### src/rtl/cdb_writeback_arbiter.sv
// Writeback arbiter for the single-lane common data bus.
// Each functional unit owns a small FIFO. Every cycle one non-empty head is
// granted: a starving head wins first, otherwise the oldest ROB index wins.
// The winner is registered onto the CDB broadcast.
module cdb_writeback_arbiter #(
  parameter int NUM_REQ      = 4,
  parameter int DATA_W       = 32,
  parameter int ROB_IDX_W    = 5,
  parameter int BUF_DEPTH    = 2,
  parameter int STARVE_LIMIT = 8,
  localparam int SRC_W       = (NUM_REQ > 1) ? $clog2(NUM_REQ) : 1
) (
  input  logic                              clk,
  input  logic                              rst_n,
  input  logic                              flush,
  input  logic [ROB_IDX_W-1:0]              rob_head,
  input  logic [NUM_REQ-1:0]                req_valid,
  output logic [NUM_REQ-1:0]                req_ready,
  input  logic [NUM_REQ-1:0][DATA_W-1:0]    req_data,
  input  logic [NUM_REQ-1:0][4:0]           req_rd_addr,
  input  logic [NUM_REQ-1:0][ROB_IDX_W-1:0] req_rob_idx,
  output logic                              cdb_valid,
  output logic [DATA_W-1:0]                 cdb_data,
  output logic [4:0]                        cdb_rd_addr,
  output logic [ROB_IDX_W-1:0]              cdb_rob_idx,
  output logic [SRC_W-1:0]                  cdb_src
);

  localparam int PTR_W  = (BUF_DEPTH > 1) ? $clog2(BUF_DEPTH) : 1;
  localparam int CNT_W  = $clog2(BUF_DEPTH + 1);
  localparam int WAIT_W = $clog2(STARVE_LIMIT + 1);

  // Per-unit FIFO storage, indexed [unit][slot]
  logic [DATA_W-1:0]    fifo_data [NUM_REQ][BUF_DEPTH];
  logic [4:0]           fifo_rd   [NUM_REQ][BUF_DEPTH];
  logic [ROB_IDX_W-1:0] fifo_rob  [NUM_REQ][BUF_DEPTH];

  logic [PTR_W-1:0]     wr_ptr   [NUM_REQ];
  logic [PTR_W-1:0]     rd_ptr   [NUM_REQ];
  logic [CNT_W-1:0]     count    [NUM_REQ];
  logic [WAIT_W-1:0]    wait_cnt [NUM_REQ];

  logic [NUM_REQ-1:0]   push;
  logic [NUM_REQ-1:0]   pop;
  logic [NUM_REQ-1:0]   not_empty;
  logic [NUM_REQ-1:0]   starving;
  logic [ROB_IDX_W-1:0] head_age [NUM_REQ];

  logic                 grant_any;
  logic [SRC_W-1:0]     grant_idx;
  logic [ROB_IDX_W-1:0] best_age;

  function automatic logic [PTR_W-1:0] ptr_next(input logic [PTR_W-1:0] p);
    if (p == PTR_W'(BUF_DEPTH - 1)) begin
      return '0;
    end
    return p + PTR_W'(1);
  endfunction

  // Ready depends only on the stored count, so a same-cycle pop never makes room
  always_comb begin
    for (int i = 0; i < NUM_REQ; i++) begin
      req_ready[i] = rst_n && !flush && (count[i] < CNT_W'(BUF_DEPTH));
    end
  end

  assign push = req_valid & req_ready;

  // Head status: occupancy, starvation and age relative to the ROB head (wrapping)
  always_comb begin
    for (int i = 0; i < NUM_REQ; i++) begin
      not_empty[i] = (count[i] != '0);
      starving[i]  = (count[i] != '0) && (wait_cnt[i] == WAIT_W'(STARVE_LIMIT));
      head_age[i]  = fifo_rob[i][rd_ptr[i]] - rob_head;
    end
  end

  // Pick the lowest starving unit, else the oldest head with ties to the lowest index
  always_comb begin
    grant_any = 1'b0;
    grant_idx = '0;
    best_age  = '0;
    for (int i = 0; i < NUM_REQ; i++) begin
      if (starving[i] && !grant_any) begin
        grant_any = 1'b1;
        grant_idx = SRC_W'(i);
      end
    end
    if (!grant_any) begin
      for (int i = 0; i < NUM_REQ; i++) begin
        if (not_empty[i] && (!grant_any || (head_age[i] < best_age))) begin
          grant_any = 1'b1;
          grant_idx = SRC_W'(i);
          best_age  = head_age[i];
        end
      end
    end
  end

  // A flush cycle never pops, so nothing is broadcast or lost to the grant
  always_comb begin
    pop = '0;
    if (grant_any && !flush) begin
      pop[grant_idx] = 1'b1;
    end
  end

  // FIFO payload writes; no reset needed since occupancy is tracked separately
  always_ff @(posedge clk) begin
    for (int i = 0; i < NUM_REQ; i++) begin
      if (push[i]) begin
        fifo_data[i][wr_ptr[i]] <= req_data[i];
        fifo_rd[i][wr_ptr[i]]   <= req_rd_addr[i];
        fifo_rob[i][wr_ptr[i]]  <= req_rob_idx[i];
      end
    end
  end

  // FIFO pointers, counts, wait counters and the registered CDB broadcast
  always_ff @(posedge clk or negedge rst_n) begin
    if (!rst_n) begin
      for (int i = 0; i < NUM_REQ; i++) begin
        wr_ptr[i]   <= '0;
        rd_ptr[i]   <= '0;
        count[i]    <= '0;
        wait_cnt[i] <= '0;
      end
      cdb_valid   <= 1'b0;
      cdb_data    <= '0;
      cdb_rd_addr <= '0;
      cdb_rob_idx <= '0;
      cdb_src     <= '0;
    end else if (flush) begin
      for (int i = 0; i < NUM_REQ; i++) begin
        wr_ptr[i]   <= '0;
        rd_ptr[i]   <= '0;
        count[i]    <= '0;
        wait_cnt[i] <= '0;
      end
      cdb_valid <= 1'b0;
    end else begin
      for (int i = 0; i < NUM_REQ; i++) begin
        if (push[i]) begin
          wr_ptr[i] <= ptr_next(wr_ptr[i]);
        end
        if (pop[i]) begin
          rd_ptr[i] <= ptr_next(rd_ptr[i]);
        end
        count[i] <= count[i] + CNT_W'(push[i]) - CNT_W'(pop[i]);
        if (!not_empty[i] || pop[i]) begin
          wait_cnt[i] <= '0;
        end else if (wait_cnt[i] != WAIT_W'(STARVE_LIMIT)) begin
          wait_cnt[i] <= wait_cnt[i] + WAIT_W'(1);
        end
      end
      if (grant_any) begin
        cdb_valid   <= 1'b1;
        cdb_data    <= fifo_data[grant_idx][rd_ptr[grant_idx]];
        cdb_rd_addr <= fifo_rd[grant_idx][rd_ptr[grant_idx]];
        cdb_rob_idx <= fifo_rob[grant_idx][rd_ptr[grant_idx]];
        cdb_src     <= grant_idx;
      end else begin
        cdb_valid <= 1'b0;
      end
    end
  end

endmodule

### config.mk
export PLATFORM = ihp-sg13g2
export DESIGN_NAME = cdb_writeback_arbiter
export DESIGN_NICKNAME = d
export VERILOG_FILES = /design/src/rtl/cdb_writeback_arbiter.sv
export SDC_FILE = /design/constraint.sdc
export NUM_CORES = 1
export LEC_CHECK = 0
export ABC_AREA = 0
export ABC_CLOCK_PERIOD_IN_PS = 4100
export BUFFER_PORTS_ARGS = -buffer_cell sg13g2_buf_4
export CAP_MARGIN = 10
export CORE_ASPECT_RATIO = 0.7
export CORE_UTILIZATION = 47
export DETAILED_ROUTE_END_ITERATION = 16
export PLACE_DENSITY = 0.7
export SLEW_MARGIN = 20
export SYNTH_ARGS = -nofsm -noshare
export SYNTH_HDL_FRONTEND = slang
export SYNTH_SLANG_ARGS = --single-unit
### constraint.sdc
create_clock -name clk -period 4.1 [get_ports clk]
set_input_delay 1.23 -clock clk [delete_from_list [all_inputs] [get_ports clk]]
set_output_delay 1.23 -clock clk [all_outputs]
set_load 0.005 [all_outputs]
==> metrics.yaml, run 1 <==
outcome: "finished, final reports clean"
syn-cell-area_sq_um: 37900
wl_metal3_um: 35300
die_width_um: 375
route.detailed.drc: 0
pwr_density_cell_nw_per_um2: 376
wl_metal2_um: 39400
post_route_cells_drive_above_1_share_pct: 19.0
worstSetupPathType: "primary input to register"
grt_use_total_pct: 9.49
routed-wl-metal4_um: 815
cts_root_buf: "buf_16"
cts_tree: "built"
grt_pass1_wl_um: 112000
synth_mux_area_share_pct: 30.1
ys_ff_latch: 413
vias: 12932
setup_slack_ns: 0.0124
crit_fanout: 8
area_delta_synth_final_pct: 23.2
ant_nets: 0
synth_comb_area_leader: "multiplexers"
die_h_um: 273
ioPinCount: 229
hold_buffers: 0
num-fill-cells: 3814
avgSynthCellArea_sq_um: 25.6
wl_per_cell_um: 34.6
hold_viol_final: 0
drtIter0Drc: 519
max_freq_mhz: 245
clkLatencyLatePin_ns: 0.29
final_common_cell: "mux2_1"
top_layer_used: "Metal5"
drv_fanout: 0
yosysUniqueCellTypes: 44
rows: 62
insertedDiodeCount: 0
hpwl_um: 59700
multi_input_area_sq_um: 15300
critPathArrivalTime_ns: 4.24
routed_wl_um: 75600
skew_ns: 0.0145
dr.pass1.iters: 5
yosys.area_share.simple_pct: 5.76
yosys_warnings: 1
synthFlopType: "dfrbpq_1"
htreeDepth: 3
min_period_over_period_pct: 99.7
cts_sinks: 413
place.port_buffers: 228
nets: 2359
antenna_found_initial: 0
start_util_pct: 47.8
cp_data_required_time_ns: 4.26
finalInstanceArea_sq_um: 46700
place_inst: 2105
viasPerCell: 5.93
slew_violations: 0
grt_max_degree: 9
numCtsBuffers: 61
dieArea_sq_um: 102000
peakVddDrop_mv: 10.2
dpl-instance-area_sq_um: 43500
layout_common_cells: "mux2_1 (436), dfrbpq_1 (413), tiehi (336)"
post-route-util_pct: 58.9
place.gp.congestion: 0.493
leakage_nw: 2430
final_cells: 2182
pre_cts_ws_ns: -0.252
min_path_type: "register to register"
n_tap_cell: 0
yosysSeqAreaShare_pct: 53.3
cts.clk_slew.worst_paths_ns: 0.02
synthXorXnorAreaFrac_pct: 1.84
regArea_sq_um: 20200
end_kind: "register"
synth_compound_area_share_pct: 2.69
cap_violations: 0
clockBufferDepth: 3
startpoint_type: "primary input"
rsz0062_at_grt: "true"
grt_pass1_vias: 14235
core_region_area_sq_um: 79400
finalSetupViolCount: 0
post-route-min-period_ns: 4.09
relSlewSlack_pct: 73.2
syn_inst: 1481
tightest_slew_ns: 0.672
grt_overflow: 0
## path summary, 6_finish.rpt
kind | slack, ns | depth (start not counted) | startpoint | endpoint
setup / recovery | 0.01 | 22 | rob_head[0] | cdb_data[1]
hold / removal | 0.31 | 1 | fifo_data[0][62] | fifo_data[0][62]
setup reg to reg | 0.43 | 22 | rd_ptr[3] | cdb_data[1]
hold reg to reg | 0.31 | 1 | fifo_data[0][62] | fifo_data[0][62]
max in group asynchronous | 1.99 | 4 | rst_n | cdb_data[20]
min in group asynchronous | 1.18 | 1 | rst_n | count[1]
## cell usage after synthesis, types with 6 or more instances
master / instances / area [sq um]
nand4_1: 6 / 65.3
nand3_1: 22 / 200
a221oi_1: 16 / 232
mux2_1: 436 / 7910
nor4_1: 10 / 109
buf_1: 73 / 530
a21o_1: 11 / 140
xnor2_1: 34 / 494
nor2b_1: 20 / 181
a21oi_1: 18 / 163
nand2_1: 49 / 356
a22oi_1: 10 / 108
nor2_1: 47 / 341
inv_1: 10 / 54.4
and2_1: 17 / 154
buf_2: 8 / 72.6
buf_4: 17 / 247
buf_8: 23 / 543
nand2b_1: 9 / 81.6
mux2_2: 13 / 259
or3_1: 6 / 76.2
dfrbpq_1: 413 / 20200
nor3_1: 11 / 99.8
xor2_1: 14 / 203
mux4_1: 85 / 3240
o21ai_1: 35 / 318
buf_16: 20 / 907
and3_1: 8 / 102
## flip-flops by register name, summed over array words and instances, names as in the netlist
register	count
cdb_rob_idx	5
cdb_valid	1
wait_cnt	16
wr_ptr	4
fifo_rob	40
cdb_src	2
cdb_data	32
fifo_rd	40
rd_ptr	4
count	8
fifo_data	256
cdb_rd_addr	5
## power by group
group / internal (mW) / switching (mW) / total, mW
Clock: 2.32 / 1.19 / 3.51
Sequential: 7.04 / 0.510 / 7.55
Combinational: 4.18 / 2.33 / 6.51
Total: 13.5 / 4.03 / 17.6
## stage by stage
stage / power [mW] / setup TNS, ns / hold slack (ns)
floorplan: 12.6 / -2.13 / 0.299
global placement: 13.8 / -6.14 / 0.308
detailed placement: 13.9 / -11.32 / 0.310
CTS: 17.4 / 0 / 0.317
global route: 18.2 / -2.05 / 0.323
finish: 17.6 / 0 / 0.315
## metal layers
layer / vias up / track usage, %
Metal5: - / 0
Metal4: 5 / 0.0463
Metal3: 147 / 16.3
Metal2: 5928 / 22.2
Metal1: 6852 / -
## timing repair
action                                  CTS  global route
resized for setup                         0            22
setup buffers                             0            11
endpoints found under the setup margin    0            64
## final cells by class
class,count,area share [%]
Inverter,13,0.179
Timing Repair Buffer,442,12.2
Multi-Input combinational cell,912,32.8
Clock buffer,66,6.36
Tie cell,336,5.22
Sequential cell,413,43.3
## critical path, stage by stage
cell,delay (ns)
buf_4,0.07
nor2b_1,0.07
a22oi_1,0.12
nand4_1,0.16
a221oi_1,0.21
nand4_1,0.13
buf_2,0.12
a22oi_1,0.11
and2_1,0.13
buf_1,0.08
a221oi_1,0.11
or3_1,0.20
a221oi_1,0.20
o21ai_1,0.14
and2_1,0.10
a221oi_1,0.15
buf_2,0.15
mux4_1,0.26
buf_8,0.13
buf_2,0.10
mux2_1,0.13
mux2_1,0.12
## cell families (layout without fill, tap and decap cells)
kind of cell	count (synthesis)	count (layout)
other	1	336
buffers and inverters	155	521
XOR/XNOR	48	48
multiplexers	534	534
flip-flops	413	413
AND/OR/NAND/NOR	236	236
AO/OA/AOI/OAI	94	94
Note: power is estimated with default switching activity, not from simulation.
==> run 2, diff against run 1 <==
- ABC_AREA: 0 -> 1
==> metrics.yaml, run 2 <==
numCtsBuffers: 61  # unchanged
synthXorXnorAreaFrac_pct: 1.04  # -0.80 points
cts.clk_slew.worst_paths_ns: 0.03  # about the same
nets: 3624  # +54%
yosysUniqueCellTypes: 32  # -27%
finalInstanceArea_sq_um: 50000  # +7.0%
post_route_cells_drive_above_1_share_pct: 18.4  # -0.60 points
antenna_found_initial: 0  # unchanged
place_inst: 3351  # +59%
clockBufferDepth: 3  # unchanged
vias: 19382  # +50%
routed-wl-metal4_um: 4040  # +400%
violations: "setup timing"
pwr-share-clk_pct: 19.8  # -0.2 points
tightest_slew_ns: 0.537  # -0.135 ns
synth_top_area_share_pct: 51.7  # -1.7 points
final_common_cell: "nand2_1"
cpMaxStageDelayCell: "o21ai_1"
p_comb_share_pct: 38.0  # +0.9 points
layout_common_cells: "nand2_1 (778), dfrbpq_1 (413), o21ai_1 (350)"
setup_slack_ns: -0.0692  # -0.0816 ns
slew_violations: 0  # unchanged
viasPerCell: 5.62  # -5.1%
crit_fanout: 8  # unchanged
dieArea_sq_um: 105000  # +2.9%
syn-cell-area_sq_um: 39200  # +3.2%
route.detailed.drc: 0  # unchanged
startpoint_type: "primary input"
avgSynthCellArea_sq_um: 14.9  # -42%
rsz0062_at_grt: "true"
cts_tree: "built"
grt_max_degree: 9  # unchanged
power_mw: 17.9  # +1.9%
r2r_slack_ns: 0.29  # -0.14 ns
wl_metal2_um: 49300  # +25%
synth_compound_area_share_pct: 9.15  # +6.5 points
synthFlopType: "dfrbpq_1"
synth_mux_area_share_pct: 0.463  # -30 points
die_h_um: 277  # +1.4%
post-route-min-period_ns: 4.17  # +0.0816 ns
max_freq_mhz: 240  # -2.0%
synth_comb_area_leader: "simple AND/OR/NAND/NOR gates"
die_width_um: 380  # +1.5%
n_tap_cell: 0  # unchanged
rows: 63  # +1.6%
synth_area_leaders: "dfrbpq_1 (52%), nand2_1 (15%), o21ai_1 (8.1%), nand3_1 (6.0%), nand2_2 (3.7%)"
syn_inst: 2623  # +77%
dpl-instance-area_sq_um: 46000  # +5.8%
pre_cts_ws_ns: -0.366  # -0.114 ns
slowest_delay_ns: 0.19  # -0.07 ns
routed_wl_um: 93200  # +23%
yosys.area_share.simple_pct: 28.6  # +23 points
yosysSeqAreaShare_pct: 51.7  # -1.7 points
grt_pass1_wl_um: 139000  # +25%
leakage_nw: 2350  # -3.1%
power_switching_mw: 5.37  # +33%
ant_nets: 0  # unchanged
peakVddDrop_mv: 9.49  # -7.4%
synth_common_cells: "nand2_1 (800), dfrbpq_1 (413), o21ai_1 (350)"
post-route-util_pct: 60.9  # +2.1 points
relSlewSlack_pct: 78.6  # +5.4 points
area_delta_synth_final_pct: 27.7
insertedDiodeCount: 0  # unchanged
finalSetupViolCount: 44  # +44
synth.most_common_cell: "nand2_1"
cts_root_buf: "buf_16"
fin_setup_tns_ns: -0.989  # -0.989 ns
skew_ns: 0.00834  # -0.00611 ns
drtIter0Drc: 1094  # +110%
final_cells: 3447  # +58%
cts_sinks: 413  # unchanged
htreeDepth: 3  # unchanged
ys_ff_latch: 413  # unchanged
core_region_area_sq_um: 82100  # +3.3%
largest_reg_flops: 256  # unchanged
min_period_over_period_pct: 102  # +2.0 points
path_common_cell: "nand2_2"
whs_ns: 0.272  # -0.0427 ns
grt_pass1_vias: 19559  # +37%
hpwl_um: 74300  # +25%
place.port_buffers: 228  # unchanged
p_int_mw: 12.5  # -7.5%
wl_metal3_um: 39900  # +13%
wl_per_cell_um: 27.0  # -22%
end_kind: "register"
p_sw_share_pct: 30.0  # +7.1 points
hold_viol_final: 0  # unchanged
start_util_pct: 47.7  # -0.052 points
worstSetupPathType: "primary input to register"
seq_power_share_pct: 42.2  # -0.8 points
grt_overflow: 0  # unchanged
yosys.area.top_type: "dfrbpq_1"
place.gp.congestion: 0.505  # +2.4%
drv_fanout: 0  # unchanged
pwr_density_cell_nw_per_um2: 358  # -4.8%
critPathArrivalTime_ns: 4.34  # +0.10 ns
grt_use_total_pct: 11.2  # +1.7 points
cp_data_required_time_ns: 4.27  # about the same
dr.pass1.iters: 5  # unchanged
outcome: "complete, but fails checks"
clkLatencyLatePin_ns: 0.29  # about the same
cap_violations: 0  # unchanged
yosys_warnings: 1  # unchanged
min_path_type: "register to register"
ioPinCount: 229  # unchanged
run 2: power groups by stage:
stage               Sequential (mW)  Combinational [mW]  Clock (mW)
finish                         7.54                6.81        3.54
global route                   7.63                7.42        3.71
CTS                            7.54                6.12        3.56
detailed placement             7.58                6.05           0
global placement               7.54                5.91           0
floorplan                      7.34                4.15           0
run 2: final cells by class:
| cell class | instances | area [sq um] |
|---|---|---|
| Clock buffer | 66 | 2970 |
| Fill cell | 4316 | 32100 |
| Inverter | 223 | 1250 |
| Multi-Input combinational cell | 1815 | 15600 |
| Sequential cell | 413 | 20200 |
| Tie cell | 336 | 2440 |
| Timing Repair Buffer | 594 | 7520 |
run 2: critical path, delay by kind of cell:
kind	cells	cell delay [ns]
compound gates	5	0.62
buf+inv	8	0.73
simple gates	26	1.76
run 2: logic make-up (layout without fill, tap and decap cells):
family	count (synthesis)	in the layout
DFF	413	413
and+or+nand+nor	1388	1388
xor gates and xnor gates	28	28
AOI/OAI and AO/OA	389	389
other	1	336
buffers and inverters	394	883
muxes	10	10
run 2: per-layer routing:
metal / part of all wire (%) / vias to the layer above / track usage, %
Metal4: 4.3 / 2 / 0.363
Metal1: - / 9971 / -
Metal2: 53 / 8820 / 27.5
Metal3: 43 / 589 / 17.8
Metal5: 0.0021 / - / 0
run 2: final timing paths:
kind | from | to | cells after the start
worst max-delay path | rob_head[1] | cdb_data[31] | 39
worst min-delay path | wait_cnt[4] | wait_cnt[4] | 1
worst max register to register | count[3] | cdb_data[31] | 40
worst min register to register | wait_cnt[4] | wait_cnt[4] | 1
max in group asynchronous | rst_n | cdb_data[15] | 5
min in group asynchronous | rst_n | count[1] | 2
run 2: repair_timing:
item | CTS | global route
pin swaps | 1 | 48
gates resized for setup | 3 | 104
setup endpoints to repair | 6 | 69
setup buffers | 1 | 31
cloned | 0 | 0
hold buffers | 0 | 0
hold endpoints to repair | 0 | 0
==> run 3, diff against run 2 <==
- CORE_UTILIZATION: 47 -> 54
- PLACE_DENSITY: 0.7 -> 0.77
==> metrics.yaml, run 3 (synthesis results as in run 2) <==
min_period_over_period_pct: 99.5  # -2.2 points
critPathArrivalTime_ns: 4.24  # -0.10 ns
dpl-instance-area_sq_um: 45900  # -0.33%
drtIter0Drc: 1180  # +7.9%
cp_data_required_time_ns: 4.26  # about the same
viasPerCell: 5.61  # -0.29%
vias: 19253  # -0.67%
routed_wl_um: 92200  # -1.1%
largest_reg_flops: 256  # unchanged
routed-wl-metal4_um: 3440  # -15%
crit_fanout: 8  # unchanged
hold_viol_final: 0  # unchanged
post-route-min-period_ns: 4.08  # -0.0897 ns
clockBufferDepth: 3  # unchanged
dieArea_sq_um: 92900  # -12%
outcome: "finished, final reports clean"
start_util_pct: 54.6  # +6.9 points
startpoint_type: "primary input"
p_sw_share_pct: 30.3  # +0.28 points
dr.pass1.iters: 5  # unchanged
finalSetupViolCount: 0  # -100%
max_freq_mhz: 245  # +2.2%
wl_metal3_um: 42500  # +6.5%
antenna_found_initial: 0  # unchanged
path_common_cell: "nand2_2"
ant_nets: 0  # unchanged
numCtsBuffers: 61  # unchanged
slew_violations: 0  # unchanged
slowest_delay_ns: 0.18  # about the same
p_comb_share_pct: 37.3  # -0.7 points
area_delta_synth_final_pct: 26.7
place_inst: 3340  # -0.33%
wl_metal2_um: 46300  # -6.1%
power_mw: 17.6  # -1.4%
die_width_um: 357  # -6.1%
grt_overflow: 0  # unchanged
cts.clk_slew.worst_paths_ns: 0.03  # about the same
whs_ns: 0.274  # +0.00242 ns
end_kind: "register"
finalInstanceArea_sq_um: 49600  # -0.78%
worstSetupPathType: "primary input to register"
clkLatencyLatePin_ns: 0.29  # about the same
htreeDepth: 3  # unchanged
final_cells: 3434  # -0.38%
hold_buffers: 0  # unchanged
top_layer_used: "Metal5"
drv_fanout: 0  # unchanged
skew_ns: 0.00986  # +0.00152 ns
ioPinCount: 229  # unchanged
layout_common_cells: "nand2_1 (780), dfrbpq_1 (413), o21ai_1 (350)"
peakVddDrop_mv: 8.70  # -8.3%
wl_per_cell_um: 26.8  # -0.71%
cts_sinks: 413  # unchanged
relSlewSlack_pct: 82.9  # +4.3 points
die_h_um: 260  # -5.9%
leakage_nw: 1750  # -26%
grt_use_total_pct: 12.7  # +1.5 points
seq_power_share_pct: 42.7  # +0.5 points
cpMaxStageDelayCell: "o21ai_1"
place.port_buffers: 228  # unchanged
post-route-util_pct: 69.2  # +8.2 points
hpwl_um: 73700  # -0.76%
p_int_mw: 12.3  # -1.8%
n_tap_cell: 0  # unchanged
tightest_slew_ns: 0.429  # -0.108 ns
final_common_cell: "nand2_1"
rsz0062_at_grt: "true"
cts_tree: "built"
pre_cts_ws_ns: -0.316  # +0.0498 ns
cap_violations: 0  # unchanged
place.gp.congestion: 0.572  # +13%
grt_pass1_vias: 19434  # -0.64%
pwr_density_cell_nw_per_um2: 356  # -0.60%
fin_setup_tns_ns: 0  # +0.989 ns
rows: 59  # -6.3%
core_region_area_sq_um: 71700  # -13%
power_switching_mw: 5.34  # -0.45%
nets: 3611  # -0.36%
pwr-share-clk_pct: 20.0  # +0.2 points
setup_slack_ns: 0.0205  # +0.0897 ns
cts_root_buf: "buf_16"
insertedDiodeCount: 0  # unchanged
grt_pass1_wl_um: 139000  # -0.25%
route.detailed.drc: 0  # unchanged
post_route_cells_drive_above_1_share_pct: 18.0  # -0.40 points
grt_max_degree: 9  # unchanged
min_path_type: "register to register"
-- run 3: cell count changes in the layout (fill, tap and decap cells not counted), sizes merged --
cell	before	now
buf	660	647
-- run 3: area by class of cell --
cell class                 count  area [sq um]
tie                          336          2440
timing repair buffer         581          7160
fill                        3387         22100
sequential                   413         20200
clock buffer                  66          2970
multi-input combinational   1815         15600
inverter                     223          1250
-- run 3: layer usage --
layer	vias to the layer above	global-route usage, %
Metal5	-	0
Metal4	6	0.213
Metal3	521	21.6
Metal2	8784	29.6
Metal1	9942	-
-- run 3: power groups by stage --
stage	Clock, mW	Combinational, mW	Sequential [mW]
floorplan	0	4.15	7.34
global placement	0	5.77	7.53
detailed placement	0	5.97	7.56
CTS	3.54	6.02	7.53
global route	3.68	7.14	7.62
finish	3.54	6.57	7.53
-- run 3: worst paths after layout --
kind,start,to,slack (ns),cells past startpoint
setup / recovery,rob_head[1],cdb_data[17],0.02,39
hold / removal,wait_cnt[12],wait_cnt[12],0.27,1
setup reg to reg,rd_ptr[2],cdb_data[17],0.27,43
hold reg to reg,wait_cnt[12],wait_cnt[12],0.27,1
max in group asynchronous,rst_n,count[7],1.61,6
min in group asynchronous,rst_n,cdb_rob_idx[2],1.21,1
-- run 3: worst max-delay path: cells and delay by family --
kind | cells | cell delay [ns]
and+or+nand+nor | 29 | 2.02
AOI/OAI and AO/OA | 5 | 0.52
buffers and inverters | 5 | 0.45
-- run 3: repair_timing --
action	in CTS	in global routing
resized for setup	0	95
endpoints found under the setup margin	0	68
setup buffers	0	29
